### src/rtl/sequence_key_checker_entry_timer.sv
// Per-digit entry timer: counts enabled cycles, flags the last allowed one,
// and wraps to zero on expiry so back-to-back timeouts are evenly spaced.
module entry_timer #(
  parameter int TIMEOUT_CYCLES = 1000
) (
  input  logic clk,
  input  logic rst,
  input  logic clear,
  input  logic count_en,
  output logic expired
);
  localparam int CNT_W = (TIMEOUT_CYCLES > 1) ? $clog2(TIMEOUT_CYCLES) : 1;
  localparam logic [CNT_W-1:0] LAST = CNT_W'(TIMEOUT_CYCLES - 1);

  logic [CNT_W-1:0] r_cnt;

  assign expired = count_en && (r_cnt == LAST);

  always_ff @(posedge clk or posedge rst) begin
    if (rst)                  r_cnt <= '0;
    else if (clear || expired) r_cnt <= '0;
    else if (count_en)        r_cnt <= r_cnt + 1'b1;
  end
endmodule

### config.mk
export PLATFORM = ihp-sg13g2
export DESIGN_NAME = entry_timer
export DESIGN_NICKNAME = d
export VERILOG_FILES = /design/src/rtl/sequence_key_checker_entry_timer.sv
export SDC_FILE = /design/constraint.sdc
export NUM_CORES = 1
export LEC_CHECK = 0
export BUFFER_PORTS_ARGS = -buffer_cell sg13g2_buf_2
export CORE_AREA = 18 18 81 84
export DETAILED_ROUTE_END_ITERATION = 10
export DIE_AREA = 0 0 99 102
export PLACE_DENSITY = 0.38
export REMOVE_ABC_BUFFERS = 1
export SLEW_MARGIN = 0
export SYNTH_ARGS = -nofsm -noshare
export SYNTH_HDL_FRONTEND = slang
export SYNTH_SLANG_ARGS = --single-unit
### constraint.sdc
create_clock -name clk -period 1.15 [get_ports clk]
set_input_delay 0.115 -clock clk [delete_from_list [all_inputs] [get_ports clk]]
set_output_delay 0.115 -clock clk [all_outputs]
set_load 0.02 [all_outputs]
==> results of run 1 <==
final cells by class:
class                   instances  area, sq um
fillers                       292         2985
flip-flops and latches         10        489.9
multi-input cells              39        413.7
repair buffers                  9        72.58
clock buffers                   3        27.22
inverters                       4        21.77
power by group:
group	internal, uW	total [uW]	switching (uW)
clock network	51.9	123	70.6
logic	9.98	27.5	17.5
registers	478	484	6.48
total	539	634	94.6
kinds of logic (layout without fill, tap and decap cells):
group,after synthesis,in the layout,share of synthesized area
AND/OR/NAND/NOR,27,27,0.2765
buffers and inverters,4,16,0.02353
flip-flops,10,10,0.5294
AO/OA/AOI/OAI,4,4,0.04510
XOR/XNOR,8,8,0.1255
stage by stage:
| step | worst slack, ps | std cells | cell area (sq um) |
|---|---|---|---|
| after floorplan | 148.7 | 53 | 925.3 |
| after global placement | 127.1 | 62 | 997.9 |
| after detailed placement | 145.4 | 62 | 997.9 |
| after CTS | 108.6 | 65 | 1025 |
| after global routing | 17.26 | 65 | 1025 |
| final | 115.7 | 65 | 1025 |
routing by layer:
layer | routed length (microns) | vias to the layer above | GRT usage | share of wire
Metal1 | - | 212 | - | -
Metal2 | 876 | 179 | 0.06206 | 0.60
Metal3 | 590 | 2 | 0.03419 | 0.40
Metal4 | 4 | 0 | 0 | 0.0027
Metal5 | 0 | - | 0 | 0
path summary, 6_finish.rpt:
check / end / slack [ps] / cells after the start
worst max-delay path: expired / 120 / 3
worst min-delay path: r_cnt[4] / 150 / 2
worst max register to register: r_cnt[8] / 120 / 4
worst min register to register: r_cnt[8] / 310 / 2
max in group asynchronous: r_cnt[3] / 670 / 3
min in group asynchronous: r_cnt[1] / 270 / 2
cell usage in the layout (no fill, tap or decap), drive strengths merged:
master	instances
or2	2
a221oi	1
dfrbpq	10
nand3	2
xnor2	6
a21oi	1
nand4	3
nand2b	1
nor3	4
buf	12
inv	4
nor4	2
nor2	11
xor2	2
nand2	1
o21ai	2
and3	1
cell usage after synthesis:
cell type  instances
nor2_1            11
dfrbpq_1          10
xnor2_1            6
inv_1              4
nand4_1            3
nor3_1             3
nand3_1            2
o21ai_1            2
xor2_1             2
a21oi_1            1
a221oi_1           1
and3_1             1
nand2_1            1
nand2b_1           1
nor3_2             1
nor4_1             1
nor4_2             1
or2_1              1
or2_2              1
==> flow_summary_export.csv, run 1 <==
group,metric,value,unit
global_route,grt_pass1_vias,404,
sta,drv_fanout,0,
setup_path,cp-end-kind,"output pin",
hold_path,hold_class,"in2reg",
drt,drtPass1Iterations,3,
pwr,ir_drop,2.455,mV
yosys,synthesis.area,925.3,sq um
layout,fin_nets,71,
sta,slew_viol_final,0,
sta,maxSlewHeadroom,0.9209,
hold_path,min_from,"clear",
sta,rsz0062_at_grt,"no",
floorplan,ioPinCount,5,
cts,ctsLongestPathBuffers,2,
sta,post-route-period-util,0.8994,
yosys,synth_area_leader_cell,"dfrbpq_1",
place,hpwl,1179,microns
drt,vias,393,
global_route,antenna_found_initial,0,
yosys,synth_cell_types,19,
cts,cts.sinks,10,
status,status,"complete, no violations",
floorplan,rows,17,
global_route,gr-total-overflow,0,
drt,viasPerCell,6.046,
sta,clock-skew-final,3.647,ps
yosys,yosys-top-cells-area,"dfrbpq_1, xnor2_1, nor2_1",
setup_path,arrival,920,ps
pwr,power.leakage,0.1858,uW
drt,wl_per_cell,22.62,microns
floorplan,taps,0,
cts,cts_setup_buffers,0,
setup_path,critPathTopFamily,"simple AND/OR/NAND/NOR gates",
drt,drt-total-wl,1470,microns
sta,fin_setup_tns,0,ps
cts,root_buffer,"buf_2",
setup_path,path_cells,"nand4_1, nor4_2, buf_2",
sta,whs,145.6,ps
floorplan,dieArea,10100,sq um
setup_path,cp_max_fo,5,
yosys,synth-seq-cells,10,
setup_path,crit_slowest_cell,"dfrbpq_1",
sta,worst_pin_slew,198.4,ps
cts,htree_num_levels,1,
place,port_buffers,4,
cts,cts_tree,"done",
layout,area_delta_synth_final,10.78,%
layout,top_register,"r_cnt",
drt,drt_iter0_drc,36,
layout,utilization,0.2557,
cts,cts_made_buffers,3,
layout,drive_gt1_frac,0.1538,
setup_path,cp_slowest_stage_delay,240,ps
global_route,grt_max_degree,9,
layout,reg_top3,"r_cnt (10)",
floorplan,die_w,99,microns
yosys,ys_seq_area_frac,0.5294,
setup_path,timing.rr.start,"r_cnt[4]",
yosys,synth_top_area_share,0.5294,
cts,clk_latency,160,ps
layout,largest_reg_flops,10,
sta,min_period,1034,ps
drt,drtAntennaViolNets,0,
setup_path,crit_start,"r_cnt[0]",
cts,hold_buffers,0,
place,gp_congestion,0.4567,
sta,fmax,966.9,MHz
cts,ctsResizeCount,0,
sta,setup_viol_count_final,0,
flow_run,maxCapViolCount,0,
layout,diodes,0,
pwr,power_density,618.7,nW/um^2
cts,clkSlewWorstSetupHoldPaths,60,ps
sta,hold_violations,0,
pwr,power,634.2,uW
global_route,grt_use_total,0.02336,
yosys,yosys_warnings,1,
setup_path,start_kind,"register",
setup_path,criticalPathCategory,"reg2out",
floorplan,core,4010,sq um
floorplan,start_util,0.2308,
floorplan,die_height,102,microns
setup_path,worst-path-buf-inv,1,
drt,drc,0,
setup_path,cp.required,1030,ps
global_route,grt_pass1_wl,2520,microns
yosys,avgSynthCellArea,17.46,sq um
yosys,netlist_instances,53,
(Power assumes the default switching activity.)
==> run 2, diff against run 1 <==
--- a/config.mk
+++ b/config.mk
@@ -7,6 +7,7 @@
 export LEC_CHECK = 0
 export BUFFER_PORTS_ARGS = -buffer_cell sg13g2_buf_2
 export CORE_AREA = 18 18 81 84
+export CTS_BUF_LIST = sg13g2_buf_8
 export DETAILED_ROUTE_END_ITERATION = 10
 export DIE_AREA = 0 0 99 102
 export PLACE_DENSITY = 0.38
==> flow_summary_export.csv, run 2 (synthesized netlist as in run 1, its figures left out) <==
group,metric,value,unit
status,status,"complete, no violations",
drt,drc,0,
sta,whs,186.3,ps
cts,cts_setup_buffers,0,
floorplan,start_util,0.2308,
hold_path,hold_class,"in2reg",
cts,hold_buffers,0,
floorplan,taps,0,
sta,min_period,1017,ps
layout,top_register,"r_cnt",
place,gp_congestion,0.4567,
layout,reg_top3,"r_cnt (10)",
layout,final_common_cell,"nor2_1",
cts,htree_num_levels,1,
setup_path,arrival,1000,ps
sta,fin_setup_tns,0,ps
layout,fin_nets,71,
sta,drv_fanout,0,
layout,area_delta_synth_final,15.49,%
global_route,grt_pass1_vias,410,
place,port_buffers,4,
cts,cts_made_buffers,3,
drt,drtAntennaViolNets,0,
drt,viasPerCell,6.123,
drt,drtPass1Iterations,4,
global_route,gr-total-overflow,0,
layout,layout_common_cells,"nor2_1, dfrbpq_1, xnor2_1",
pwr,power.leakage,0.1846,uW
floorplan,die_height,102,microns
floorplan,die_w,99,microns
floorplan,dieArea,10100,sq um
flow_run,maxCapViolCount,0,
sta,maxSlewHeadroom,0.9197,
drt,wl_per_cell,22.48,microns
global_route,antenna_found_initial,0,
cts,cts_tree,"done",
sta,worst_pin_slew,201.4,ps
setup_path,start_kind,"register",
layout,utilization,0.2665,
cts,clkSlewWorstSetupHoldPaths,30,ps
sta,fmax,983.2,MHz
cts,clk_latency,120,ps
cts,cts.sinks,10,
cts,root_buffer,"buf_8",
sta,slew_viol_final,0,
pwr,power_density,742.4,nW/um^2
setup_path,criticalPathCategory,"reg2reg",
drt,drt_iter0_drc,29,
cts,ctsResizeCount,0,
sta,rsz0062_at_grt,"no",
drt,vias,398,
layout,diodes,0,
sta,setup_viol_count_final,0,
sta,post-route-period-util,0.8844,
sta,hold_violations,0,
layout,drive_gt1_frac,0.1538,
pwr,ir_drop,3.049,mV
global_route,grt_pass1_wl,2534,microns
floorplan,ioPinCount,5,
sta,clock-skew-final,0.7049,ps
cts,ctsLongestPathBuffers,2,
place,hpwl,1179,microns
floorplan,rows,17,
floorplan,core,4010,sq um
setup_path,cp-end-kind,"register",
global_route,grt_use_total,0.02336,
global_route,grt_max_degree,9,
setup_path,cp_max_fo,4,
setup_path,cp.required,1130,ps
layout,largest_reg_flops,10,
drt,drt-total-wl,1461,microns
run 2: worst max-delay path: stages (launching register included):
cell      delay, ps
dfrbpq_1        220
nand2_1         150
nor3_2          140
nand4_1         180
a221oi_1        180
run 2: cell type report:
class,count,area (sq um)
Inverter,4,21.77
Timing Repair Buffer,9,72.58
Sequential cell,10,489.9
Multi-Input combinational cell,39,413.7
Fill cell,288,2941
Clock buffer,3,70.76
run 2: final timing paths:
| path | end | cells past startpoint | start | slack (ps) |
|---|---|---|---|---|
| worst max-delay path | r_cnt[8] | 4 | r_cnt[4] | 130 |
| max in group asynchronous | r_cnt[9] | 3 | rst | 630 |
| worst min register to register | r_cnt[8] | 2 | r_cnt[8] | 300 |
| worst max register to register | r_cnt[8] | 4 | r_cnt[4] | 130 |
| min in group asynchronous | r_cnt[1] | 2 | rst | 310 |
| worst min-delay path | r_cnt[0] | 2 | clear | 190 |
run 2: stage by stage:
stage / area [sq um] / cells / worst slack, ps / power [uW]
finish: 1069 / 65 / 132.9 / 793.3
global route: 1069 / 65 / 61.23 / 820.2
CTS: 1069 / 65 / 136.2 / 797.0
detailed placement: 997.9 / 62 / 145.4 / 519.0
global placement: 997.9 / 62 / 127.1 / 520.0
floorplan: 925.3 / 53 / 148.7 / 504.8
run 2: where the power goes:
group	switching, uW	internal, uW
Sequential	6.50	482
Combinational	17.2	9.98
Clock	86.1	192
Total	110	683
run 2: metal layers:
metal	part of all wire	GRT usage	wire, microns
Metal4	0.0027	0	4
Metal5	0	0	0
Metal3	0.41	0.03456	594
Metal2	0.59	0.06159	863
==> run 3, diff against run 2 <==
--- a/config.mk
+++ b/config.mk
@@ -10,7 +10,8 @@
 export CTS_BUF_LIST = sg13g2_buf_8
 export DETAILED_ROUTE_END_ITERATION = 10
 export DIE_AREA = 0 0 99 102
-export PLACE_DENSITY = 0.38
+export HOLD_SLACK_MARGIN = 0.08
+export PLACE_DENSITY_LB_ADDON = 0.25
 export REMOVE_ABC_BUFFERS = 1
 export SLEW_MARGIN = 0
 export SYNTH_ARGS = -nofsm -noshare
==> constraint.sdc (replaced) <==
create_clock -name clk -period 0.87 [get_ports clk]
set_input_delay 0.087 -clock clk [delete_from_list [all_inputs] [get_ports clk]]
set_output_delay 0.087 -clock clk [all_outputs]
set_load 0.02 [all_outputs]
==> flow_summary_export.csv, run 3 (synthesized netlist as in run 1, its figures left out) <==
group,metric,value,unit
drt,drc,0,
setup_path,timing.rr.start,"r_cnt[0]",
cts,cts_made_buffers,3,
floorplan,core,4010,sq um
hold_path,hold_class,"in2reg",
global_route,grt_pass1_wl,2822,microns
drt,wl_metal4,17,microns
setup_path,arrival,1000,ps
global_route,grt_use_total,0.02680,
setup_path,cp.required,780,ps
sta,hold_violations,0,
pwr,ir_drop,8.457,mV
setup_path,cp-end-kind,"output pin",
status,violations,"negative setup slack",
layout,regArea,495.3,sq um
floorplan,rows,17,
sta,fmax,923.8,MHz
status,status,"finished with violations",
drt,viasPerCell,5.621,
sta,post-route-period-util,1.244,
floorplan,start_util,0.2308,
setup_path,cp_max_fo,3,
setup_path,regToRegSetupSlack,-140,ps
sta,drv_fanout,0,
layout,layout_common_cells,"buf_1, buf_2, dfrbpq_1",
floorplan,die_w,99,microns
setup_path,crit_start,"r_cnt[0]",
sta,whs,256.9,ps
cts,root_buffer,"buf_8",
sta,min_period,1082,ps
global_route,antenna_found_initial,0,
drt,drtPass1Iterations,4,
place,gp_congestion,0.4581,
cts,cts_tree,"done",
cts,hold_buffers,0,
sta,fin_setup_tns,-1040,ps
layout,fin_nets,93,
layout,diodes,0,
layout,area_delta_synth_final,41.96,%
drt,wl_metal2,1034,microns
layout,drive_gt1_frac,0.3333,
setup_path,start_kind,"register",
layout,fill_cells,270,
floorplan,taps,0,
drt,wl_per_cell,20.66,microns
drt,drt_iter0_drc,13,
setup_path,criticalPathCategory,"reg2out",
sta,rsz0062_at_grt,"yes",
setup_path,cp-endpoint,"expired",
layout,multi_input_area,451.8,sq um
cts,htree_num_levels,1,
sta,clock-skew-final,0.4978,ps
layout,final_common_cell,"buf_1",
pwr,power.leakage,0.1747,uW
sta,worst_pin_slew,182.5,ps
cts,cts.sinks,10,
floorplan,dieArea,10100,sq um
global_route,grt_max_degree,8,
pwr,power_density,816.8,nW/um^2
layout,top_register,"r_cnt",
flow_run,maxCapViolCount,0,
cts,ctsLongestPathBuffers,2,
sta,slew_viol_final,0,
sta,setup_viol_count_final,8,
layout,reg_top3,"r_cnt (10)",
cts,clk_latency,120,ps
place,hpwl,1316,microns
floorplan,ioPinCount,5,
cts,clkSlewWorstSetupHoldPaths,30,ps
drt,top_layer_used,"Metal4",
drt,wl_metal3,744,microns
setup_path,reg2reg_to,"r_cnt[7]",
drt,drt-total-wl,1797,microns
drt,vias,489,
global_route,grt_pass1_vias,495,
layout,largest_reg_flops,10,
sta,maxSlewHeadroom,0.9272,
sta,fin_ws,-212.4,ps
global_route,gr-total-overflow,0,
drt,drtAntennaViolNets,0,
setup_path,reg2reg_depth,7,
place,port_buffers,4,
floorplan,die_height,102,microns
## run 3: power by group
group	switching [uW]	internal (uW)
combinational	30.1	25.0
clock	120	254
sequential	4.69	639
## run 3: final cells by class
cell class                 instances  share of cell area
timing repair buffer              31              0.2086
sequential                        10              0.3771
multi-input combinational         39              0.3439
inverter                           4             0.01657
clock buffer                       3             0.05387
## run 3: worst min path at each step
stage	to	startpoint	depth (start not counted)	slack, ps
final	r_cnt[0]	count_en	4	260
after global placement	r_cnt[8]	r_cnt[8]	2	310
after floorplan	r_cnt[8]	clear	1	140
after detailed placement	r_cnt[8]	r_cnt[8]	2	300
after CTS	r_cnt[0]	count_en	4	260
after global routing	r_cnt[0]	count_en	4	280
## run 3: repair_timing
action | 4_1_cts | 5_1_grt
pin swaps | 7 | 7
gates resized for setup | 5 | 11
endpoints found under the setup margin | 8 | 9
setup buffers | 5 | 3
## run 3: metal layers
layer   vias up  GRT usage
Metal1      257          -
Metal2      222    0.06676
Metal3       10    0.04274
Metal4        0          0
Metal5        -          0
## run 3: through the flow
step                cell area (sq um)  setup WS, ps    util  total power, uW  cells
floorplan                       925.3        -131.3       -            667.2     53
global placement                 1127        -47.47  0.2810            694.6     77
CTS                              1252        -156.0  0.3122             1064     85
global route                     1314        -259.6  0.3276             1102     87
finish                           1314        -212.4  0.3276             1073     87
detailed placement               1127        -38.24  0.2810            696.5     77
## run 3: critical path: stages, from the launching register on
cell and delay (ps):
dfrbpq_2 190, nand4_1 110, buf_2 110, nor4_2 190, buf_1 120, buf_2 80
buf_8 70
